## src/rtl/led_trail_if.sv

```systemverilog
// LED display bus between the pattern source and the led_trail stage:
// refresh request (enable/position) in, LED drive and head index out.
interface led_trail_if #(
  parameter int NUM_LEDS = 18
);
  logic                enable;
  logic [4:0]          position;
  logic [NUM_LEDS-1:0] LEDR;
  logic [4:0]          head;

  modport master (output enable, position, input  LEDR, head);
  modport slave  (input  enable, position, output LEDR, head);
endinterface

```

## src/rtl/led_trail.sv

```systemverilog
// Comet-trail LED display: head LED held at full brightness, older LEDs fade via PWM.
// LED_TRAIL_DECAY_EN enables the fading trail; otherwise LEDR is a registered one-hot of head.
module led_trail #(
  parameter int NUM_LEDS  = 18,
  parameter int PWM_BITS  = 4,
  parameter int DECAY_DIV = 4
) (
  input logic        Clock,
  input logic        Resetn,
  led_trail_if.slave bus
);
  if (NUM_LEDS < 1 || NUM_LEDS > 32 || PWM_BITS < 1 || DECAY_DIV < 1) begin : g_bad_cfg
    $error("led_trail: illegal parameter set");
  end

  logic                accept;
  logic [4:0]          head_d, head_q;
  logic [NUM_LEDS-1:0] ledr;

  always_comb begin
    accept = bus.enable && ({1'b0, bus.position} < 6'(NUM_LEDS));
    head_d = accept ? bus.position : head_q;
  end

  always_ff @(posedge Clock or negedge Resetn) begin
    if (!Resetn) head_q <= '0;
    else         head_q <= head_d;
  end

  assign bus.head = head_q;
  assign bus.LEDR = ledr;

`ifdef LED_TRAIL_DECAY_EN
  localparam int LMAX = (1 << PWM_BITS) - 1;
  localparam int DW   = (DECAY_DIV > 1) ? $clog2(DECAY_DIV) : 1;

  logic [PWM_BITS-1:0] pwm_cnt_d, pwm_cnt_q;
  logic [DW-1:0]       dec_cnt_d, dec_cnt_q;
  logic                tick;

  // Both counters free-run regardless of refresh activity.
  always_comb begin
    tick      = (dec_cnt_q == DW'(DECAY_DIV - 1));
    dec_cnt_d = tick ? '0 : dec_cnt_q + 1'b1;
    pwm_cnt_d = (pwm_cnt_q == PWM_BITS'(LMAX - 1)) ? '0 : pwm_cnt_q + 1'b1;
  end

  always_ff @(posedge Clock or negedge Resetn) begin
    if (!Resetn) begin
      dec_cnt_q <= '0;
      pwm_cnt_q <= '0;
    end else begin
      dec_cnt_q <= dec_cnt_d;
      pwm_cnt_q <= pwm_cnt_d;
    end
  end

  for (genvar i = 0; i < NUM_LEDS; i++) begin : g_led
    logic [PWM_BITS-1:0] level_d, level_q;
    logic                led_d, led_q;
    logic                refresh;

    assign refresh = accept && (bus.position == 5'(i));

    // Refresh beats a coincident decay tick; decay saturates at zero.
    always_comb begin
      level_d = level_q;
      if (refresh)                     level_d = '1;
      else if (tick && level_q != '0)  level_d = level_q - 1'b1;
      led_d = (level_q > pwm_cnt_q);
    end

    always_ff @(posedge Clock or negedge Resetn) begin
      if (!Resetn) begin
        level_q <= '0;
        led_q   <= 1'b0;
      end else begin
        level_q <= level_d;
        led_q   <= led_d;
      end
    end

    assign ledr[i] = led_q;
  end
`else
  logic                seen_d, seen_q;
  logic [NUM_LEDS-1:0] ledr_d, ledr_q;

  // seen keeps LEDR dark until a first position is accepted, even though head resets to 0.
  always_comb begin
    seen_d = seen_q | accept;
    ledr_d = seen_q ? (NUM_LEDS'(1) << head_q) : '0;
  end

  always_ff @(posedge Clock or negedge Resetn) begin
    if (!Resetn) begin
      seen_q <= 1'b0;
      ledr_q <= '0;
    end else begin
      seen_q <= seen_d;
      ledr_q <= ledr_d;
    end
  end

  assign ledr = ledr_q;
`endif
endmodule

```

## src/flat_wrapper.sv

```systemverilog
// flat-port wrapper written by rule: the top's interface ports become plain ports
module led_trail_flat 
#(
  parameter int NUM_LEDS  = 18,
  parameter int PWM_BITS  = 4,
  parameter int DECAY_DIV = 4
)
  (Clock, Resetn, bus_enable, bus_position, bus_LEDR, bus_head);
  led_trail_if #(.NUM_LEDS(NUM_LEDS)) bus_i ();
  input logic Clock;
  input logic Resetn;
  input wire logic [$bits(bus_i.enable)-1:0] bus_enable;
  input wire logic [$bits(bus_i.position)-1:0] bus_position;
  output wire logic [$bits(bus_i.LEDR)-1:0] bus_LEDR;
  output wire logic [$bits(bus_i.head)-1:0] bus_head;
  assign bus_i.enable = bus_enable;
  assign bus_i.position = bus_position;
  assign bus_LEDR = bus_i.LEDR;
  assign bus_head = bus_i.head;
  led_trail #(.NUM_LEDS(NUM_LEDS), .PWM_BITS(PWM_BITS), .DECAY_DIV(DECAY_DIV)) u_core (.Clock(Clock), .Resetn(Resetn), .bus(bus_i));
endmodule
```

## config.mk

```make
export PLATFORM = asap7
export DESIGN_NAME = led_trail_flat
export DESIGN_NICKNAME = d
export VERILOG_FILES = /design/src/rtl/led_trail_if.sv /design/src/rtl/led_trail.sv /design/src/flat_wrapper.sv
export SDC_FILE = /design/constraint.sdc
export NUM_CORES = 1
export LEC_CHECK = 0
export BUFFER_PORTS_ARGS = -buffer_cell BUFx2_ASAP7_75t_R
export CORE_MARGIN = 0.5
export CORE_UTILIZATION = 52
export CORNER = TC
export DETAILED_ROUTE_END_ITERATION = 16
export GPL_TIMING_DRIVEN = 1
export PLACE_DENSITY = 0.9
export SYNTH_ARGS = -nofsm -noshare
export SYNTH_HDL_FRONTEND = slang
export SYNTH_SLANG_ARGS = --single-unit
```

## constraint.sdc

```tcl
# times in ps, capacitances in fF
create_clock -name Clock -period 200 [get_ports Clock]
set_clock_uncertainty 5 [all_clocks]
set_input_delay 20 -clock Clock [delete_from_list [all_inputs] [get_ports Clock]]
set_output_delay 20 -clock Clock [all_outputs]
set_load 3 [all_outputs]
```

Yosys cells after proc, flatten, opt, wreduce, memory -nomap -nowiden
Cells that the tools add are included.
{"block": "word_totals", "register_bits": 24, "latchBits": 0, "mem_bits_rw": 0, "romBits": 0, "input_bits": 8, "wordCells": 8, "memories": 0}
{"block": "op_classes", "addsub": 0, "multipliers": 0, "div": 0, "magnitude_cmp": 1, "n_eq_ne": 0, "shifts": 1, "n_mux": 1, "bitwise_logic": 1, "reduce_logical": 1}
{"cell": "18-bit two-way mux", "n": 1}
{"cell": "1-bit by 5-bit left shift with 18-bit output, first input constant", "n": 1}
{"cell": "5-bit < comparator, second input constant", "n": 1}
{"cell": "1-bit logical AND", "n": 1}
{"cell": "1-bit OR", "n": 1}

Longest topological paths before layout
Gate-level depths: netlist of run 1.
{"block": "depth", "word_depth": 3, "ltp_mapped": 4, "ltp_nobuf": 3}

Least setup slack after synthesis of run 1
Ideal clock, no wire load.
{"block": "synth_timing", "kind": "register -> register", "start": "reg u_core.seen_q", "end": "reg u_core.ledr_q[5], in the netlist u_core.bus.LEDR[5]", "setup_time_ps": 19.9, "t_arrival_ps": 164.2, "required_time_ps": 175.1, "setup_slack_ps": 10.9, "stages_incl_launch_ff": 4, "n_path_buf": 0, "path_cell_list": "DFFASRHQNx1 -> INVx1 -> AND4x2 -> AND3x2"}
{"block": "synth_via", "elab_chain_cells": 1}
{"element": "from (decl)", "line_no": "led_trail.sv:86", "source": "logic seen_d, seen_q;"}
{"element": "from (signal assigned)", "line_no": "led_trail.sv:100", "source": "seen_q <= seen_d;"}
{"element": "18-bit two-way mux", "line_no": "led_trail.sv:92", "source": "ledr_d = seen_q ? (NUM_LEDS'(1) << head_q) : '0;"}
{"element": "named net u_core.ledr_d[5]", "line_no": "led_trail.sv:87", "source": "logic [NUM_LEDS-1:0] ledr_d, ledr_q;"}
{"element": "to (signal assigned)", "line_no": "led_trail.sv:101", "source": "ledr_q <= ledr_d;"}
{"element": "to (decl)", "line_no": "led_trail.sv:87"}
The timed path passes the listed nets, and every way through them passes these cells.
A chain may end at the register's enable or synchronous reset.

Final worst setup path of run 1
{"block": "layout_timing", "start": "reg u_core.head_q[0], in the netlist u_core.bus.head[0]", "end": "out bus_head[0]"}
{"element": "from (decl)", "line_no": "led_trail.sv:17", "source": "logic [4:0] head_d, head_q;"}
{"element": "from (signal assigned)", "line_no": "led_trail.sv:26", "source": "if (!Resetn) head_q <= '0;"}
{"element": "from (signal assigned)", "line_no": "led_trail.sv:27", "source": "else head_q <= head_d;"}
{"element": "to (decl)", "line_no": "flat_wrapper.sv:15", "source": "output wire logic [$bits(bus_i.head)-1:0] bus_head;"}
No word-level cell between the ends.

==> results of run 1 <==
[cells in the final DEF (no fill, tap or decap), drive strengths merged]
cell and instances:
AOI211 1, AND2 3, NAND2 2, OR5 1
AND5 1, INV 28, AND4 4, BUF 67
NOR2 2, AOI22 1, TIEHI 24, OR3 1
AND3 18, AO21 4, AOI21 1, DFFASRHQN 24
[critical path: cells and delay by family, from the launching register on]
kind / cells / cell delay [ps]
buf+inv: 3 / 51
flops: 1 / 74
[power groups by stage]
stage / Combinational, mW / Clock, mW / Sequential [mW]
4_1_cts: 0.0863 / 0.0603 / 0.105
6_report: 0.0966 / 0.0619 / 0.105
3_5_place_dp: 0.0653 / 0 / 0.113
3_3_place_gp: 0.0644 / 0 / 0.113
5_1_grt: 0.100 / 0.0650 / 0.106
2_1_floorplan: 0.0511 / 0 / 0.109
[registers in the layout, indices dropped and copies added, names as in the netlist]
name / flops
u_core.bus.LEDR: 18
u_core.bus.head: 5
u_core.seen_q: 1
[how the worst max path moves through the flow]
stage | startpoint | endpoint | slack [ps] | depth (start not counted)
after floorplan | u_core.seen_q | u_core.bus.LEDR[5] | 11 | 3
after global placement | u_core.bus.head[0] | u_core.bus.LEDR[9] | 11 | 4
after detailed placement | u_core.bus.head[0] | u_core.bus.LEDR[9] | 7 | 4
after CTS | u_core.bus.head[0] | bus_head[0] | 0.6 | 3
after global routing | u_core.bus.head[0] | bus_head[0] | -4 | 3
final | u_core.bus.head[0] | bus_head[0] | -2 | 3
[logic make-up after synthesis]
kind of cell | after synthesis | share of synthesized area [%]
AND/OR/NAND/NOR | 32 | 20.1
flip-flops | 24 | 61.7
AO/OA/AOI/OAI | 7 | 5.44
other | 1 | 0.297
buffers and inverters | 31 | 12.5
[layer usage]
| layer | vias up | wire, microns | track usage [%] | part of all wire (%) |
|---|---|---|---|---|
| M5 | 0 | 6 | 2.98 | 2.1 |
| M1 | 444 | - | - | - |
| M3 | 81 | 171 | 22.4 | 59 |
| M7 | - | 0 | 0 | 0 |
| M2 | 600 | 79 | 15.6 | 27 |
| M6 | 0 | 0 | 0 | 0 |
| M4 | 9 | 31 | 3.72 | 11 |
[layout make-up]
cell class	count	area [sq um]
flip-flops and latches	24	9.10
repair buffers	64	5.18
fillers	127	4.90
multi-input cells	39	3.89
inverters	27	1.36
well taps	38	1.11
tie cells	24	1.05
clock buffers	3	0.219
clock inverters	1	0.0729
[timing repair]
| item | CTS | global route |
|---|---|---|
| pin swaps | 0 | 0 |
| hold buffers | 13 | 0 |
| gates resized for setup | 5 | 6 |
| setup buffers | 9 | 5 |
| setup endpoints to repair | 5 | 15 |
| gates cloned | 0 | 0 |
| endpoints found under the hold margin | 30 | 0 |
[per-stage QoR]
step | instances | util, %
after CTS | 215 | 79.3
after global routing | 220 | 81.8
final | 220 | 81.8
after detailed placement | 189 | 71.4
after global placement | 189 | 71.4
after floorplan | 118 | -
==> results.txt, run 1 <==
ANT nets after route: 0
Yosys top cell area share: 61.7%
Max Freq: 4960 MHz
DRT Pass-1 Iters: 2
Slowest-stage cell, CP: DFFASRHQNx1
Die Y: 6.32 microns
Design Area, Final: 22.0 sq um
Starting Density: 54.9%
sequential share of power: 40.0%
Final Hold Vio Count: 0
Final setup viols: 1
CTS tree: done
Tot Pwr: 0.264 mW
Rows: 19
Yosys top cell by area: DFFASRHQNx1
failing checks: negative setup slack
Synth top cells by count: DFFASRHQNx1 (24), INVx1 (24), AND3x1 (16)
Leak: 15.6 nW
worst path cell trace: BUFx6f, INVx8, BUFx6f
Worst Max-Slew Pin Slew: 96.7 ps
Detailed Place HPWL: 184 microns
post-DR wirelength/cell: 1.31 microns
Worst setup EP type: output pin
CP Max Fanout: 4
CTS sink count: 24
Layout area overhead: 49.1%
top_reg_cell synth: DFFASRHQNx1
Hold WS: 0.408 ps
minimum clock period: 202 ps
reg-to-reg slack, setup: 0.6 ps
Ports: 31
Worst-path clk slew: 44 ps
FF-to-FF End: u_core.bus.LEDR[5]
setup TNS: -1.79 ps
Max IR drop VDD: 7.50 mV
H-Tree Level Count: 1
pwr dens: 12000 nW/um^2
n_diodes: 0
fraction of layout cells with a size suffix above 1: 45.1%
RSZ-0062 raised after global routing: yes
Seq/Total Area, Yosys: 61.7%
DRT iter0 DRCs: 11
distinct cell type count after synthesis: 22
most used cell along the critical path: BUFx6f
Crit Path Class: register to output pin
Reg2Reg Depth: 4
residual DRC count: 0
DR vias/cell: 5.15
Slew Viols, Final: 0
Post-Route WL: 289 microns
Req. time, crit path: 175 ps
CTS buffer count: 3
setup ws final: -1.79 ps
Max stage delay on crit path: 74 ps
IO buf count: 30
Comb pwr share: 36.6%
Slew headroom: 69.8%
number of global-route vias before repair: 1132
synthesized area per cell: 0.155 sq um
NumNets Final: 191
hold crit path type: primary input to async pin
Net Sw Power: 0.0984 mW
clock buffer depth: 2
GRT overflow: 0
Critical Path AT: 177 ps
ys async rst share: 100%
post-synthesis sequential element count: 24
die area: 40.0 sq um
Sw Ratio: 37.3%
maximum number of pins on one net before global-route repair: 25
Root Driver: BUFx2
Worst-Skew Late Latency: 51 ps
gpl congestion: 0.515
maxcap violations: 0
Int Pwr: 0.166 mW
top cells by area, synth: DFFASRHQNx1 (62%), AND3x1 (9.5%), INVx1 (7.1%)
synth warn: 1
total global-route track usage: 9.26%
placed cell areas: 19.2 sq um
worst slack, placed: 6.66 ps
core area: 26.9 sq um
status: complete, but fails checks
post-synthesis cell count: 95
Vias: 1134
Crit Reg-Reg Startpoint: u_core.bus.head[0]
mapped cell area: 14.7 sq um
first-pass GRT wire length: 475 microns
CP startpoint kind: register
Die W: 6.32 microns
Period Utilization, post-route: 101%
share of power burned in the clock network: 23.4%
Power figures use the tool's default switching activity.
==> run 2: changes to the inputs <==
--- a/config.mk
+++ b/config.mk
@@ -7,11 +7,12 @@
 export LEC_CHECK = 0
 export BUFFER_PORTS_ARGS = -buffer_cell BUFx2_ASAP7_75t_R
 export CORE_MARGIN = 0.5
-export CORE_UTILIZATION = 52
+export CORE_UTILIZATION = 40
 export CORNER = TC
 export DETAILED_ROUTE_END_ITERATION = 16
 export GPL_TIMING_DRIVEN = 1
-export PLACE_DENSITY = 0.9
+export PLACE_DENSITY = 0.74
 export SYNTH_ARGS = -nofsm -noshare
 export SYNTH_HDL_FRONTEND = slang
 export SYNTH_SLANG_ARGS = --single-unit
+export TNS_END_PERCENT = 50
==> results.txt, run 2 (synthesis gave the netlist of run 1 again) <==
total global-route track usage: 6.33%
Rows: 22
Vias: 1067
fraction of layout cells with a size suffix above 1: 43.2%
clock buffer depth: 2
Final setup viols: 4
Reg2Reg Depth: 4
GRT overflow: 0
Worst-path clk slew: 40 ps
Max IR drop VDD: 3.85 mV
number of flip-flops in the largest register: 18
Slew Viols, Final: 0
Worst setup EP type: output pin
setup ws final: -3.16 ps
Post-Route WL: 251 microns
die area: 50.0 sq um
CP Max Fanout: 6
commonest non-fill, non-tap cell in the layout: BUFx2
most frequent cells in the layout: BUFx2 (41), DFFASRHQNx1 (24), TIEHIx1 (24)
DRT iter0 DRCs: 32
Worst-Skew Late Latency: 49 ps
IO buf count: 30
DRT Pass-1 Iters: 2
failing checks: negative setup slack
H-Tree Level Count: 1
core area: 35.6 sq um
# fillers: 183
Detailed Place HPWL: 178 microns
Leak: 15.4 nW
post-layout util: 61.7%
CTS buffer count: 3
Multi-input gate area: 3.99 sq um
Max Freq: 4920 MHz
final cell count without fillers: 220
DR vias/cell: 4.85
first-pass GRT wire length: 395 microns
M2 wire length: 81 microns
ANT nets after route: 0
Slew headroom: 67.4%
n_diodes: 0
Critical Path AT: 178 ps
minimum clock period: 203 ps
Req. time, crit path: 175 ps
Die W: 7.07 microns
Register Area: 9.10 sq um
residual DRC count: 0
status: complete, but fails checks
Root Driver: BUFx2
CTS sink count: 24
Worst Max-Slew Pin Slew: 104 ps
dpl cells: 194
RSZ-0062 raised after global routing: yes
NumNets Final: 185
maximum number of pins on one net before global-route repair: 25
Crit Path Class: register to output pin
Final Hold Vio Count: 0
pwr dens: 12300 nW/um^2
Crit Reg-Reg Startpoint: u_core.bus.head[0]
routed wl M4: 22 microns
Ports: 31
Starting Density: 41.4%
WL M3: 141 microns
Layout area overhead: 49.1%
Die Y: 7.07 microns
CTS tree: done
Tot Pwr: 0.271 mW
number of global-route vias before repair: 941
reg-to-reg slack, setup: -1 ps
FF-to-FF End: u_core.bus.LEDR[5]
gpl congestion: 0.505
maxcap violations: 0
post-DR wirelength/cell: 1.14 microns
CP startpoint kind: register
hold crit path type: primary input to async pin
Period Utilization, post-route: 102%
-- run 2: layout make-up --
class	instances	area share, %
Clock buffer	4	1.79
Inverter	27	6.10
Tap cell	44	5.84
Tie cell	24	4.78
Multi-Input combinational cell	39	18.2
Sequential cell	24	41.4
Timing Repair Buffer	58	21.9
-- run 2: report_power, final --
part / switching [mW] / internal [mW]
Combinational: 0.0470 / 0.0445
Sequential: 0.00528 / 0.101
Clock: 0.0410 / 0.0323
-- run 2: through the flow --
stage / setup TNS [ps] / area [sq um] / setup slack [ps] / hold WS [ps]
6_report: -8.10 / 22.0 / -3.16 / 2.68
2_1_floorplan: 0 / 15.7 / 10.9 / -6.16
4_1_cts: -29.6 / 21.1 / -16.1 / 6.07
3_5_place_dp: 0 / 19.3 / 8.44 / 34.3
3_3_place_gp: 0 / 19.3 / 12.8 / 33.2
5_1_grt: -36.5 / 22.0 / -11.0 / 7.09
-- run 2: worst max path at each step --
stage	startpoint	depth (start not counted)	end	slack, ps
final	u_core.bus.head[1]	2	bus_head[1]	-3
after global placement	u_core.bus.head[0]	4	u_core.bus.LEDR[5]	13
after global routing	u_core.bus.head[1]	2	bus_head[1]	-11
after CTS	u_core.bus.head[2]	2	bus_head[2]	-16
after floorplan	u_core.seen_q	3	u_core.bus.LEDR[5]	11
after detailed placement	u_core.bus.head[1]	3	u_core.bus.LEDR[6]	8
-- run 2: worst max-delay path, cell delays in order, from the launching register on --
cell         delay (ps)
DFFASRHQNx1          88
INVx2                22
BUFx6f               21
-- run 2: routing by layer --
| layer | GRT usage [%] | vias to the layer above | share of wire [%] |
|---|---|---|---|
| M6 | 0 | 0 | 0 |
| M1 | - | 432 | - |
| M4 | 2.28 | 11 | 8.8 |
| M7 | 0 | - | 0 |
| M2 | 10.8 | 557 | 32 |
| M5 | 1.62 | 0 | 2.4 |
| M3 | 15.7 | 67 | 56 |
-- run 2: timing repair --
item | in CTS | in global routing
endpoints found under the hold margin | 30 | 0
pin swaps | 0 | 2
gates resized for setup | 10 | 6
setup buffers | 2 | 7
hold buffers | 13 | 0
setup endpoints to repair | 5 | 14
==> run 3: changes to the inputs <==
--- a/config.mk
+++ b/config.mk
@@ -6,12 +6,14 @@
 export NUM_CORES = 1
 export LEC_CHECK = 0
 export BUFFER_PORTS_ARGS = -buffer_cell BUFx2_ASAP7_75t_R
+export CELL_PAD_IN_SITES_DETAIL_PLACEMENT = 1
+export CELL_PAD_IN_SITES_GLOBAL_PLACEMENT = 2
 export CORE_MARGIN = 0.5
-export CORE_UTILIZATION = 40
+export CORE_UTILIZATION = 34
 export CORNER = TC
 export DETAILED_ROUTE_END_ITERATION = 16
 export GPL_TIMING_DRIVEN = 1
-export PLACE_DENSITY = 0.74
+export PLACE_DENSITY = 0.89
 export SYNTH_ARGS = -nofsm -noshare
 export SYNTH_HDL_FRONTEND = slang
 export SYNTH_SLANG_ARGS = --single-unit
==> results.txt, run 3 (synthesis gave the netlist of run 1 again) <==
RSZ-0062 raised after global routing: yes
Worst setup EP type: output pin
residual DRC count: 0
Worst-path clk slew: 41 ps
NumNets Final: 186
total global-route track usage: 6.77%
DRT iter0 DRCs: 17
# fillers: 310
gpl congestion: 0.478
GRT overflow: 0
final cell count without fillers: 225
M2 wire length: 87 microns
number of flip-flops in the largest register: 18
routed wl M4: 16 microns
Starting Density: 34.8%
Multi-input gate area: 3.79 sq um
Worst-Skew Late Latency: 50 ps
Max Freq: 4870 MHz
Layout area overhead: 49.3%
maxcap violations: 0
Ports: 31
Final Hold Vio Count: 0
most frequent cells in the layout: BUFx2 (41), DFFASRHQNx1 (24), TIEHIx1 (24)
post-DR wirelength/cell: 1.24 microns
H-Tree Level Count: 1
Detailed Place HPWL: 197 microns
maximum number of pins on one net before global-route repair: 25
pwr dens: 11800 nW/um^2
sequential share of power: 40.7%
setup ws final: -5.30 ps
Final setup viols: 8
Post-Route WL: 278 microns
Die W: 7.58 microns
Crit Path Class: register to output pin
ANT nets after route: 0
Net Sw Power: 0.0955 mW
failing checks: negative setup slack
Vias: 1053
minimum clock period: 205 ps
first-pass GRT wire length: 478 microns
share of power burned in the clock network: 23.3%
Tot Pwr: 0.260 mW
number of global-route vias before repair: 1105
Req. time, crit path: 175 ps
Root Driver: BUFx2
Register Area: 9.10 sq um
Leak: 15.5 nW
Slew Viols, Final: 0
fraction of layout cells with a size suffix above 1: 43.5%
clock buffer depth: 2
core area: 42.3 sq um
Period Utilization, post-route: 103%
CTS buffer count: 3
Comb pwr share: 36.0%
die area: 57.5 sq um
worst slack, placed: 6.81 ps
Sw Ratio: 36.7%
Int Pwr: 0.164 mW
Slew headroom: 68.8%
CP Max Fanout: 3
n_diodes: 0
Hold WS: 2.06 ps
CTS tree: done
Die Y: 7.58 microns
Max IR drop VDD: 2.58 mV
WL M3: 159 microns
Rows: 24
IO buf count: 30
status: complete, but fails checks
hold crit path type: primary input to async pin
dpl cells: 199
Worst Max-Slew Pin Slew: 99.8 ps
CTS sink count: 24
DRT Pass-1 Iters: 2
commonest non-fill, non-tap cell in the layout: BUFx2
Critical Path AT: 180 ps
CP startpoint kind: register
DR vias/cell: 4.68
==> run 3: final cells by class <==
class                   instances  area share (%)
inverters                      27            6.16
flip-flops and latches         24            41.4
multi-input cells              39            17.2
repair buffers                 59            22.8
well taps                      48            6.36
clock inverters                 1           0.331
clock buffers                   3           0.994
tie cells                      24            4.77
==> run 3: critical path, cell delays in order, from the launching register on <==
cell and delay (ps):
DFFASRHQNx1 75, BUFx3 29, INVx3 9, BUFx6f 16
==> run 3: path summary, 6_finish.rpt <==
check,from,endpoint,slack (ps),depth (start not counted)
min in group Clock,bus_position[3],u_core.bus.head[3],7,4
worst min register to register,u_core.seen_q,u_core.seen_q,70,2
worst max register to register,u_core.bus.head[1],u_core.bus.LEDR[6],-4,4
max in group asynchronous,Resetn,u_core.bus.LEDR[17],159,3
worst max-delay path,u_core.bus.head[4],bus_head[4],-5,3
worst min-delay path,Resetn,u_core.bus.LEDR[10],2,3
==> run 3: stage by stage <==
| step | instance area [sq um] | setup TNS (ps) | utilization, % |
|---|---|---|---|
| after floorplan | 15.7 | 0 | - |
| after global placement | 19.5 | 0 | 46.0 |
| after detailed placement | 19.5 | 0 | 46.0 |
| after CTS | 21.1 | -51.5 | 49.9 |
| after global routing | 22.0 | -91.0 | 52.0 |
| final | 22.0 | -18.9 | 52.0 |
==> run 3: routing by layer <==
layer | up-vias | global-route usage, % | share of wire, %
M2 | 564 | 10.9 | 31
M4 | 15 | 2.40 | 5.8
M6 | 0 | 0 | 0
M3 | 40 | 15.9 | 57
M7 | - | 0 | 0
M1 | 434 | - | -
M5 | 0 | 3.59 | 5.4
==> run 3: timing repair <==
action | 4_1_cts | 5_1_grt
setup buffers | 2 | 7
gates resized for setup | 9 | 9
hold buffers | 13 | 0
pin swaps | 0 | 2
setup endpoints to repair | 5 | 8
cloned | 0 | 0
endpoints found under the hold margin | 30 | 0
==> run 3: power groups by stage <==
stage                     Combinational [mW]  Clock, mW  Sequential (mW)
final                                 0.0935     0.0605            0.106
after floorplan                       0.0511          0            0.109
after detailed placement              0.0659          0            0.114
after global placement                0.0652          0            0.113
after CTS                             0.0798     0.0620            0.108
after global routing                  0.0979     0.0669            0.106
